**config.mk**
```make
export PLATFORM = ihp-sg13g2
export DESIGN_NAME = reg_file_mp_flat
export DESIGN_NICKNAME = d
export VERILOG_FILES = /design/src/rtl/rf_pkg.sv /design/src/rtl/reg_file_mp_if.sv /design/src/rtl/rf_scoreboard.sv /design/src/rtl/reg_file_mp.sv /design/src/flat_wrapper.sv
export SDC_FILE = /design/constraint.sdc
export NUM_CORES = 2
export LEC_CHECK = 0
export BUFFER_PORTS_ARGS = -buffer_cell sg13g2_buf_2
export CAP_MARGIN = 20
export CORE_AREA = 18 18 480 598
export DETAILED_ROUTE_END_ITERATION = 6
export DIE_AREA = 0 0 498 616
export HOLD_SLACK_MARGIN = 0.05
export PLACE_DENSITY_LB_ADDON = 0.12
export RECOVER_POWER = 25
export SLEW_MARGIN = 40
export SYNTH_ARGS = -nofsm -noshare
export SYNTH_HDL_FRONTEND = slang
export SYNTH_HIERARCHICAL = 1
export SYNTH_SLANG_ARGS = --single-unit
```
**constraint.sdc**
```tcl
create_clock -name CLK -period 1.87 [get_ports CLK]
set_clock_uncertainty 0.2 [all_clocks]
set_input_delay 0.187 -clock CLK [delete_from_list [all_inputs] [get_ports CLK]]
set_output_delay 0.187 -clock CLK [all_outputs]
set_load 0.005 [all_outputs]
```
**src/rtl/rf_pkg.sv**
```systemverilog
// rf_pkg: shared types, defaults and packing helper for the multi-port register file
package rf_pkg;
  typedef enum logic {RF_IDLE, RF_SWEEP} rf_state_t;
  localparam int RF_DATA_W = 32;
  localparam int RF_ADDR_W = 5;
  localparam int RF_NREAD  = 2;
  function automatic int slice_lo(input int k, input int w);
    return k * w;
  endfunction
endpackage

```
**src/rtl/reg_file_mp_if.sv**
```systemverilog
// reg_file_mp_if: decode/writeback-facing bus of the multi-port register file
interface reg_file_mp_if import rf_pkg::*; #(
  parameter int DATA_W = RF_DATA_W,
  parameter int ADDR_W = RF_ADDR_W,
  parameter int NREAD  = RF_NREAD
);
  logic                    WRITE;
  logic [ADDR_W-1:0]       ADDRW;
  logic [DATA_W-1:0]       IN;
  logic [NREAD*ADDR_W-1:0] ADDR;
  logic [NREAD*DATA_W-1:0] OUT;
  logic [NREAD-1:0]        PENDING;
  logic                    RESERVE;
  logic [ADDR_W-1:0]       ADDRV;
  logic                    CLEAR;
  logic                    CLR_BUSY;
  modport master (output WRITE, ADDRW, IN, ADDR, RESERVE, ADDRV, CLEAR, input OUT, PENDING, CLR_BUSY);
  modport slave  (input WRITE, ADDRW, IN, ADDR, RESERVE, ADDRV, CLEAR, output OUT, PENDING, CLR_BUSY);
endinterface

```
**src/rtl/rf_scoreboard.sv**
```systemverilog
// rf_scoreboard: per-register pending bits with reserve/write/sweep priority and read lookups
module rf_scoreboard import rf_pkg::*; #(
  parameter int ADDR_W   = RF_ADDR_W,
  parameter int NREAD    = RF_NREAD,
  parameter int ZERO_REG = 1
)(
  input  logic                    CLK,
  input  logic                    RESET,
  input  logic                    wr_en,
  input  logic [ADDR_W-1:0]       wr_addr,
  input  logic                    rsv_en,
  input  logic [ADDR_W-1:0]       rsv_addr,
  input  logic                    swp_en,
  input  logic [ADDR_W-1:0]       swp_addr,
  input  logic [NREAD*ADDR_W-1:0] rd_addr,
  output logic [NREAD-1:0]        rd_pend
);
  localparam int DEPTH = 2**ADDR_W;
  logic [DEPTH-1:0] pend;
  logic rsv_ok;
  assign rsv_ok = rsv_en && !(ZERO_REG != 0 && rsv_addr == '0);
  // reserve is applied after the write clear so a new producer wins
  always_ff @(posedge CLK or negedge RESET)
    if (!RESET) pend <= '0;
    else if (swp_en) pend[swp_addr] <= 1'b0;
    else begin
      if (wr_en) pend[wr_addr] <= 1'b0;
      if (rsv_ok) pend[rsv_addr] <= 1'b1;
    end
  for (genvar k = 0; k < NREAD; k++) begin : g_lk
    assign rd_pend[k] = pend[rd_addr[slice_lo(k, ADDR_W) +: ADDR_W]];
  end
endmodule

```
**src/rtl/reg_file_mp.sv**
```systemverilog
// reg_file_mp: parametrised multi-read-port register file with bypass, pending scoreboard
// and a hardware clear sweep
module reg_file_mp import rf_pkg::*; #(
  parameter int DATA_W   = RF_DATA_W,
  parameter int ADDR_W   = RF_ADDR_W,
  parameter int NREAD    = RF_NREAD,
  parameter int ZERO_REG = 1,
  parameter int BYPASS   = 1
)(
  input logic          CLK,
  input logic          RESET,
  reg_file_mp_if.slave bus
);
  localparam int DEPTH = 2**ADDR_W;
  rf_state_t         state;
  logic [ADDR_W-1:0] cnt;
  logic [DATA_W-1:0] mem [DEPTH];
  logic              idle, wr_ok, rsv_ok;
  logic [NREAD-1:0]  sb_pend;
  assign idle         = state == RF_IDLE;
  assign wr_ok        = idle && bus.WRITE && !(ZERO_REG != 0 && bus.ADDRW == '0);
  assign rsv_ok       = idle && bus.RESERVE;
  assign bus.CLR_BUSY = !idle;
  always_ff @(posedge CLK or negedge RESET)
    if (!RESET) begin
      state <= RF_IDLE;
      cnt   <= '0;
    end else begin
      state <= idle ? (bus.CLEAR ? RF_SWEEP : RF_IDLE) : (cnt == '1 ? RF_IDLE : RF_SWEEP);
      cnt   <= idle ? '0 : cnt + 1'b1;
    end
  always_ff @(posedge CLK or negedge RESET)
    if (!RESET) for (int i = 0; i < DEPTH; i++) mem[i] <= '0;
    else if (!idle) mem[cnt] <= '0;
    else if (wr_ok) mem[bus.ADDRW] <= bus.IN;
  rf_scoreboard #(.ADDR_W(ADDR_W), .NREAD(NREAD), .ZERO_REG(ZERO_REG)) u_sb (
    .CLK(CLK), .RESET(RESET),
    .wr_en(wr_ok), .wr_addr(bus.ADDRW),
    .rsv_en(rsv_ok), .rsv_addr(bus.ADDRV),
    .swp_en(!idle), .swp_addr(cnt),
    .rd_addr(bus.ADDR), .rd_pend(sb_pend)
  );
  // wr_ok already excludes the sweep and the zero register, so bypass inherits both
  for (genvar k = 0; k < NREAD; k++) begin : g_rd
    logic [ADDR_W-1:0] ra;
    logic              zr, byp;
    assign ra = bus.ADDR[slice_lo(k, ADDR_W) +: ADDR_W];
    assign zr = ZERO_REG != 0 && ra == '0;
    assign byp = BYPASS != 0 && wr_ok && bus.ADDRW == ra;
    assign bus.OUT[slice_lo(k, DATA_W) +: DATA_W] = zr ? '0 : byp ? bus.IN : mem[ra];
    assign bus.PENDING[k] = !zr && !byp && sb_pend[k];
  end
endmodule

```
**src/flat_wrapper.sv**
```systemverilog
// flat-port wrapper written by rule: the top's interface ports become plain ports
module reg_file_mp_flat import rf_pkg::*;
#(
  parameter int DATA_W   = RF_DATA_W,
  parameter int ADDR_W   = RF_ADDR_W,
  parameter int NREAD    = RF_NREAD,
  parameter int ZERO_REG = 1,
  parameter int BYPASS   = 1
)
  (CLK, RESET, bus_WRITE, bus_ADDRW, bus_IN, bus_ADDR, bus_RESERVE, bus_ADDRV, bus_CLEAR, bus_OUT, bus_PENDING, bus_CLR_BUSY);
  reg_file_mp_if #(.DATA_W(DATA_W), .ADDR_W(ADDR_W), .NREAD(NREAD)) bus_i ();
  input logic CLK;
  input logic RESET;
  input wire logic [$bits(bus_i.WRITE)-1:0] bus_WRITE;
  input wire logic [$bits(bus_i.ADDRW)-1:0] bus_ADDRW;
  input wire logic [$bits(bus_i.IN)-1:0] bus_IN;
  input wire logic [$bits(bus_i.ADDR)-1:0] bus_ADDR;
  input wire logic [$bits(bus_i.RESERVE)-1:0] bus_RESERVE;
  input wire logic [$bits(bus_i.ADDRV)-1:0] bus_ADDRV;
  input wire logic [$bits(bus_i.CLEAR)-1:0] bus_CLEAR;
  output wire logic [$bits(bus_i.OUT)-1:0] bus_OUT;
  output wire logic [$bits(bus_i.PENDING)-1:0] bus_PENDING;
  output wire logic [$bits(bus_i.CLR_BUSY)-1:0] bus_CLR_BUSY;
  assign bus_i.WRITE = bus_WRITE;
  assign bus_i.ADDRW = bus_ADDRW;
  assign bus_i.IN = bus_IN;
  assign bus_i.ADDR = bus_ADDR;
  assign bus_i.RESERVE = bus_RESERVE;
  assign bus_i.ADDRV = bus_ADDRV;
  assign bus_i.CLEAR = bus_CLEAR;
  assign bus_OUT = bus_i.OUT;
  assign bus_PENDING = bus_i.PENDING;
  assign bus_CLR_BUSY = bus_i.CLR_BUSY;
  reg_file_mp #(.DATA_W(DATA_W), .ADDR_W(ADDR_W), .NREAD(NREAD), .ZERO_REG(ZERO_REG), .BYPASS(BYPASS)) u_core (.CLK(CLK), .RESET(RESET), .bus(bus_i));
endmodule
```
== Yosys cells after proc, flatten, opt, wreduce, memory -nomap -nowiden ==
Cells that the tools add are included.
Word-level totals
  flip-flop bits (word level): 1062
  input bits: 57
  logic and storage cells: 126
  output and inout port bits: 67
Cells by class
  equality and inequality tests: 3
  reductions and logical operators: 26
  mux-type cells: 35
  bitwise operators: 12
  $lt $le $gt $ge: 14
  add/sub/neg operators: 1
Operator list (number)
  1024-bit two-way mux: 2
  1024-bit AND: 1
  1024-bit bitwise mux: 1
  1024-bit inverter: 1
  32-bit two-way mux: 14
  32-bit binary-select mux with 5-bit select: 2
  32-bit demux with 5-bit select: 2
  32-bit AND: 2
  32-bit inverter: 2
  32-bit bitwise OR: 1
  5-bit by 6-bit less-than comparator with 1-bit output, second input constant: 5
  6-bit greater-or-equal comparator, second input constant: 4
  5-bit inverter with 6-bit output: 4
  5-bit logical NOT: 4
  1-bit demux with 5-bit select: 3
  5-bit by 1-bit greater-or-equal comparator with 1-bit output, second input constant: 3
  1-bit logical AND: 15
  6-bit by 1-bit less-than comparator with 1-bit output, second input constant: 2
  1-bit binary-select mux with 5-bit select: 2
  5-bit equality test: 2
  1-bit two-way mux: 8
  1-bit logical NOT: 6
  5-bit by 1-bit adder with 5-bit output, second input constant: 1
  5-bit equality test, second input constant: 1
  other kinds (3): 3

== Depth between registers and ports, before layout ==
  word-level depth: 11
  mapped depth: 11

== By module ==
The synthesis kept the hierarchy.
Modules (own cells, without submodules)
  reg_file_mp: area an instance 106589.0 um2, seq. area each 50458.5 um2, times used 1, cells an instance 5199
  rf_scoreboard: area an instance 4510.6 um2, seq. area each 1567.6 um2, times used 1, cells an instance 297

== Least setup slack after synthesis ==
Ideal clock, no wire load.
  kind: input port to output port
  start: input port bus_ADDR[7]
  end: output port bus_OUT[61]
  setup slack: 367 ps
  required time: 1483 ps
  arrival time: 1116 ps
  stages: 7
  path through: buf_8 -> buf_8 -> buf_4 -> mux2_1 -> mux4_1 -> a221oi_1 -> a21oi_2
Between the ends
  word-level cells in the longest chain between the ends: 6
  elaborated cells between the ends (all ways): 9
RTL lines
  start, declared: RTL line flat_wrapper.sv:17  | input wire logic [$bits(bus_i.ADDR)-1:0] bus_ADDR;
  5-bit inverter with 6-bit output (not written as such): RTL line reg_file_mp.sv:50  | assign bus.OUT[slice_lo(k, DATA_W) +: DATA_W] = zr ? '0 : byp ? bus.IN : mem[ra];
  32-bit binary-select mux with 5-bit select: RTL line reg_file_mp.sv:50
  32-bit two-way mux (not written as such) (2 in series): RTL line reg_file_mp.sv:50
  32-bit two-way mux: RTL line reg_file_mp.sv:50
  32-bit two-way mux *: RTL line reg_file_mp.sv:50
  end, declared: RTL line flat_wrapper.sv:21  | output wire logic [$bits(bus_i.OUT)-1:0] bus_OUT;
Every way passes the cells marked *; elsewhere a longest branch is shown, timed or not. The select of a mux whose other input is x is not followed.

== Worst setup path after layout ==
  start: input port bus_ADDR[4]
  end: output port bus_OUT[8]
Same word-level chain as after synthesis.

==> impl_metrics.yaml <==
global_routing:
  antenna_found_initial: 11
  grtUsageTotal_pct: 15.5
  grt_pass1_vias: 51000
  grt_remaining_overflow: 0
  grt_max_degree: 17
  grt_first_pass_wirelength_um: 509000
die:
  num_rows: 153
  die-area_mm2: 0.307
  ios: 124
  core_mm2: 0.267
  tap_cells: 0
  die_y_um: 616
  start_util_pct: 41.6
  die_x_um: 498
power:
  power.internal_mw: 50.0
  ir_drop_mv: 10.1
  combPwrFrac_pct: 13.6
  switching_share_pct: 20.2
  p_seq_share_pct: 50.9
  p_per_area_mw_per_mm2: 470
  p_leak_nw: 9390
  power_switching_mw: 12.7
  report.power.total_mw: 62.7
  p_clk_share_pct: 35.5
sta:
  report.final.slew_viol_count: 0
  finalSetupTns_ns: -28.61
  fin_crit_ns: 2.22
  rsz0062_at_grt: "true"
  fin_crit_sh_pct: 119
  holdWs_ns: 0.0886
  hold_viol_final: 0
  maxSlewHeadroom_pct: 74.3
  worstMarginPinSlew_ns: 0.643
  fanout_violations: 1
  worst_slack_ns: -0.346
  timing.fmax_mhz: 451
  final-setup-viol-count: 267
route:
  first_pass_iters: 5
  drt_iter0_markers: 4506
  wl_metal3_um: 171000
  wl_metal2_um: 181000
  ant_nets: 0
  drcViolationCount: 0
  viasPerCell: 7.70
  num_vias: 52100
  detail_route.wl_per_cell_um: 56.0
  routed_wirelength_um: 378000
  metal4_length_um: 25000
worst_setup_path:
  crit_path_max_fanout: 8
  setup.worst_path.start_class: "primary input"
  r2r_cells: 11
  crit_type: "primary input to primary output"
  arrival_ns: 1.83
  r2r-start: "u_core/state$_DFF_PN0_"
  cp-end-kind: "primary output"
  cp.required_ns: 1.48
  r2r_setup_slack_ns: -0.06
  startpoint: "bus_ADDR[4]"
min_path:
  hold_start: "u_core/mem[1001]$_DFFE_PN0P_"
  hp-class: "register to register"
  hold-path-cell-count: 1
synthesis:
  netlist_top_cells_count: "1,062 x dfrbpq_1, 1,003 x o21ai_1, 838 x nand2_1"
  synth_ff_type: "dfrbpq_1"
  avgSynthCellArea_um2: 20.2
  synth.top_cell.area_share_pct: 46.8
  yosys.cell_types.count: 41
  yosys_warnings: 5
  synthesis.area_mm2: 0.111
  synth.area.top_cells: "dfrbpq_1 47%, mux4_1 17%, o21ai_1 8.2%"
  synth_top_cell_by_area: "dfrbpq_1"
  yosysMostFrequentCell: "dfrbpq_1"
  ys_seq_area_share_pct: 46.8
  syn_nets: 5553
  syn-instance-count: 5496
  ys_ff_latch: 1062
finish:
  area_growth_syn_to_layout_pct: 20.0
  final_core_util_pct: 49.9
  nFillCells: 14600
  design_area_mm2: 0.133
  final_cells: 6758
  n_antenna_cell: 0
  drive_gt1_share_pct: 18.6
  final_nets: 6811
clock_network:
  insertion_delay_ns: 0.43
  cts_sinks: 1062
  cts_htree_levels: 5
  root_buffer: "buf_16"
  cts_buffers: 182
  clkTransAtPathRegs_ns: 0.02
  tritoncts: "built"
  max-clock-path-buffers: 4
run:
  max_cap_violations: 0
placed_design:
  dp.cells: 6473
  dp_hpwl_um: 293000
  port_buffers: 123
  dpl_worst_slack_ns: -0.682
  place_area_mm2: 0.123
  gp_congestion: 0.531
outcome:
  violations: "fanout limit, setup timing"
  run_status: "finished, violations left"
[cell type report]
| type | instances | area [um2] | share of cell area (%) |
|---|---|---|---|
| Clock buffer | 187 | 8480 | 6.36 |
| Multi-Input combinational cell | 3703 | 49300 | 37.0 |
| Sequential cell | 1062 | 52000 | 39.0 |
| Clock inverter | 1 | 7.26 | 0.00544 |
| Timing Repair Buffer | 1729 | 23100 | 17.3 |
| Inverter | 76 | 415 | 0.312 |
[critical path, cell delays in order]
cell and delay [ns]:
buf_2 0.14, or2_1 0.13, a221oi_1 0.53, and2_2 0.28, buf_1 0.10, buf_8 0.13
nand2_1 0.07, o21ai_1 0.10, buf_2 0.14
[what timing repair did]
item	4_1_cts	5_1_grt
setup endpoints to repair	66	275
hold buffers	67	2
pin swaps	43	22
gates resized for setup	91	67
cloned	0	0
hold endpoints to repair	955	2
setup buffers	18	28
[cells in the final DEF (no fill, tap or decap), types with 253 or more instances in the layout]
master    instances
buf_16          253
nand2_1         812
o21ai_1        1003
a21o_1          289
mux4_1          509
dfrbpq_1       1054
buf_1           690
nor2_1          334
buf_2           372
buf_8           317
[logic make-up (layout without fill, tap and decap cells)]
| logic type | Yosys count | count (layout) | share of synthesized area [%] |
|---|---|---|---|
| AO/OA/AOI/OAI | 1404 | 1404 | 12.7 |
| multiplexers | 601 | 601 | 19.0 |
| flip-flops | 1062 | 1062 | 46.8 |
| XOR/XNOR | 12 | 12 | 0.157 |
| AND/OR/NAND/NOR | 1686 | 1686 | 12.4 |
| buffers and inverters | 731 | 1993 | 8.96 |
[power by group through the flow]
stage | logic [mW] | registers (mW) | clock network (mW)
after floorplan | 4.42 | 32.0 | 0
after global placement | 8.16 | 32.1 | 0
after detailed placement | 8.16 | 32.2 | 0
after CTS | 8.30 | 31.9 | 22.1
after global routing | 8.90 | 31.9 | 23.0
final | 8.49 | 31.9 | 22.3
[routing by layer]
metal / track usage, % / vias up / part of all wire [%]
Metal3: 25.0 / 2347 / 45
Metal1: - / 23600 / -
Metal2: 36.6 / 26100 / 48
Metal4: 1.23 / 43 / 6.6
Metal5: 0.101 / - / 0.26
[path summary, 6_finish.rpt]
path	endpoint
setup / recovery	bus_OUT[8]
hold / removal	u_core/mem[1001]$_DFFE_PN0P_
setup reg to reg	u_core/mem[729]$_DFFE_PN0P_
hold reg to reg	u_core/mem[1001]$_DFFE_PN0P_
max in group asynchronous	u_core/mem[697]$_DFFE_PN0P_
min in group asynchronous	u_core/mem[562]$_DFFE_PN0P_
[sequential cells by signal, summed over array words and instances (netlist names)]
name,flops
u_core/cnt,5
u_core/u_sb/pend,32
u_core/state,1
u_core/mem,1024
Power figures use the tool's default switching activity.
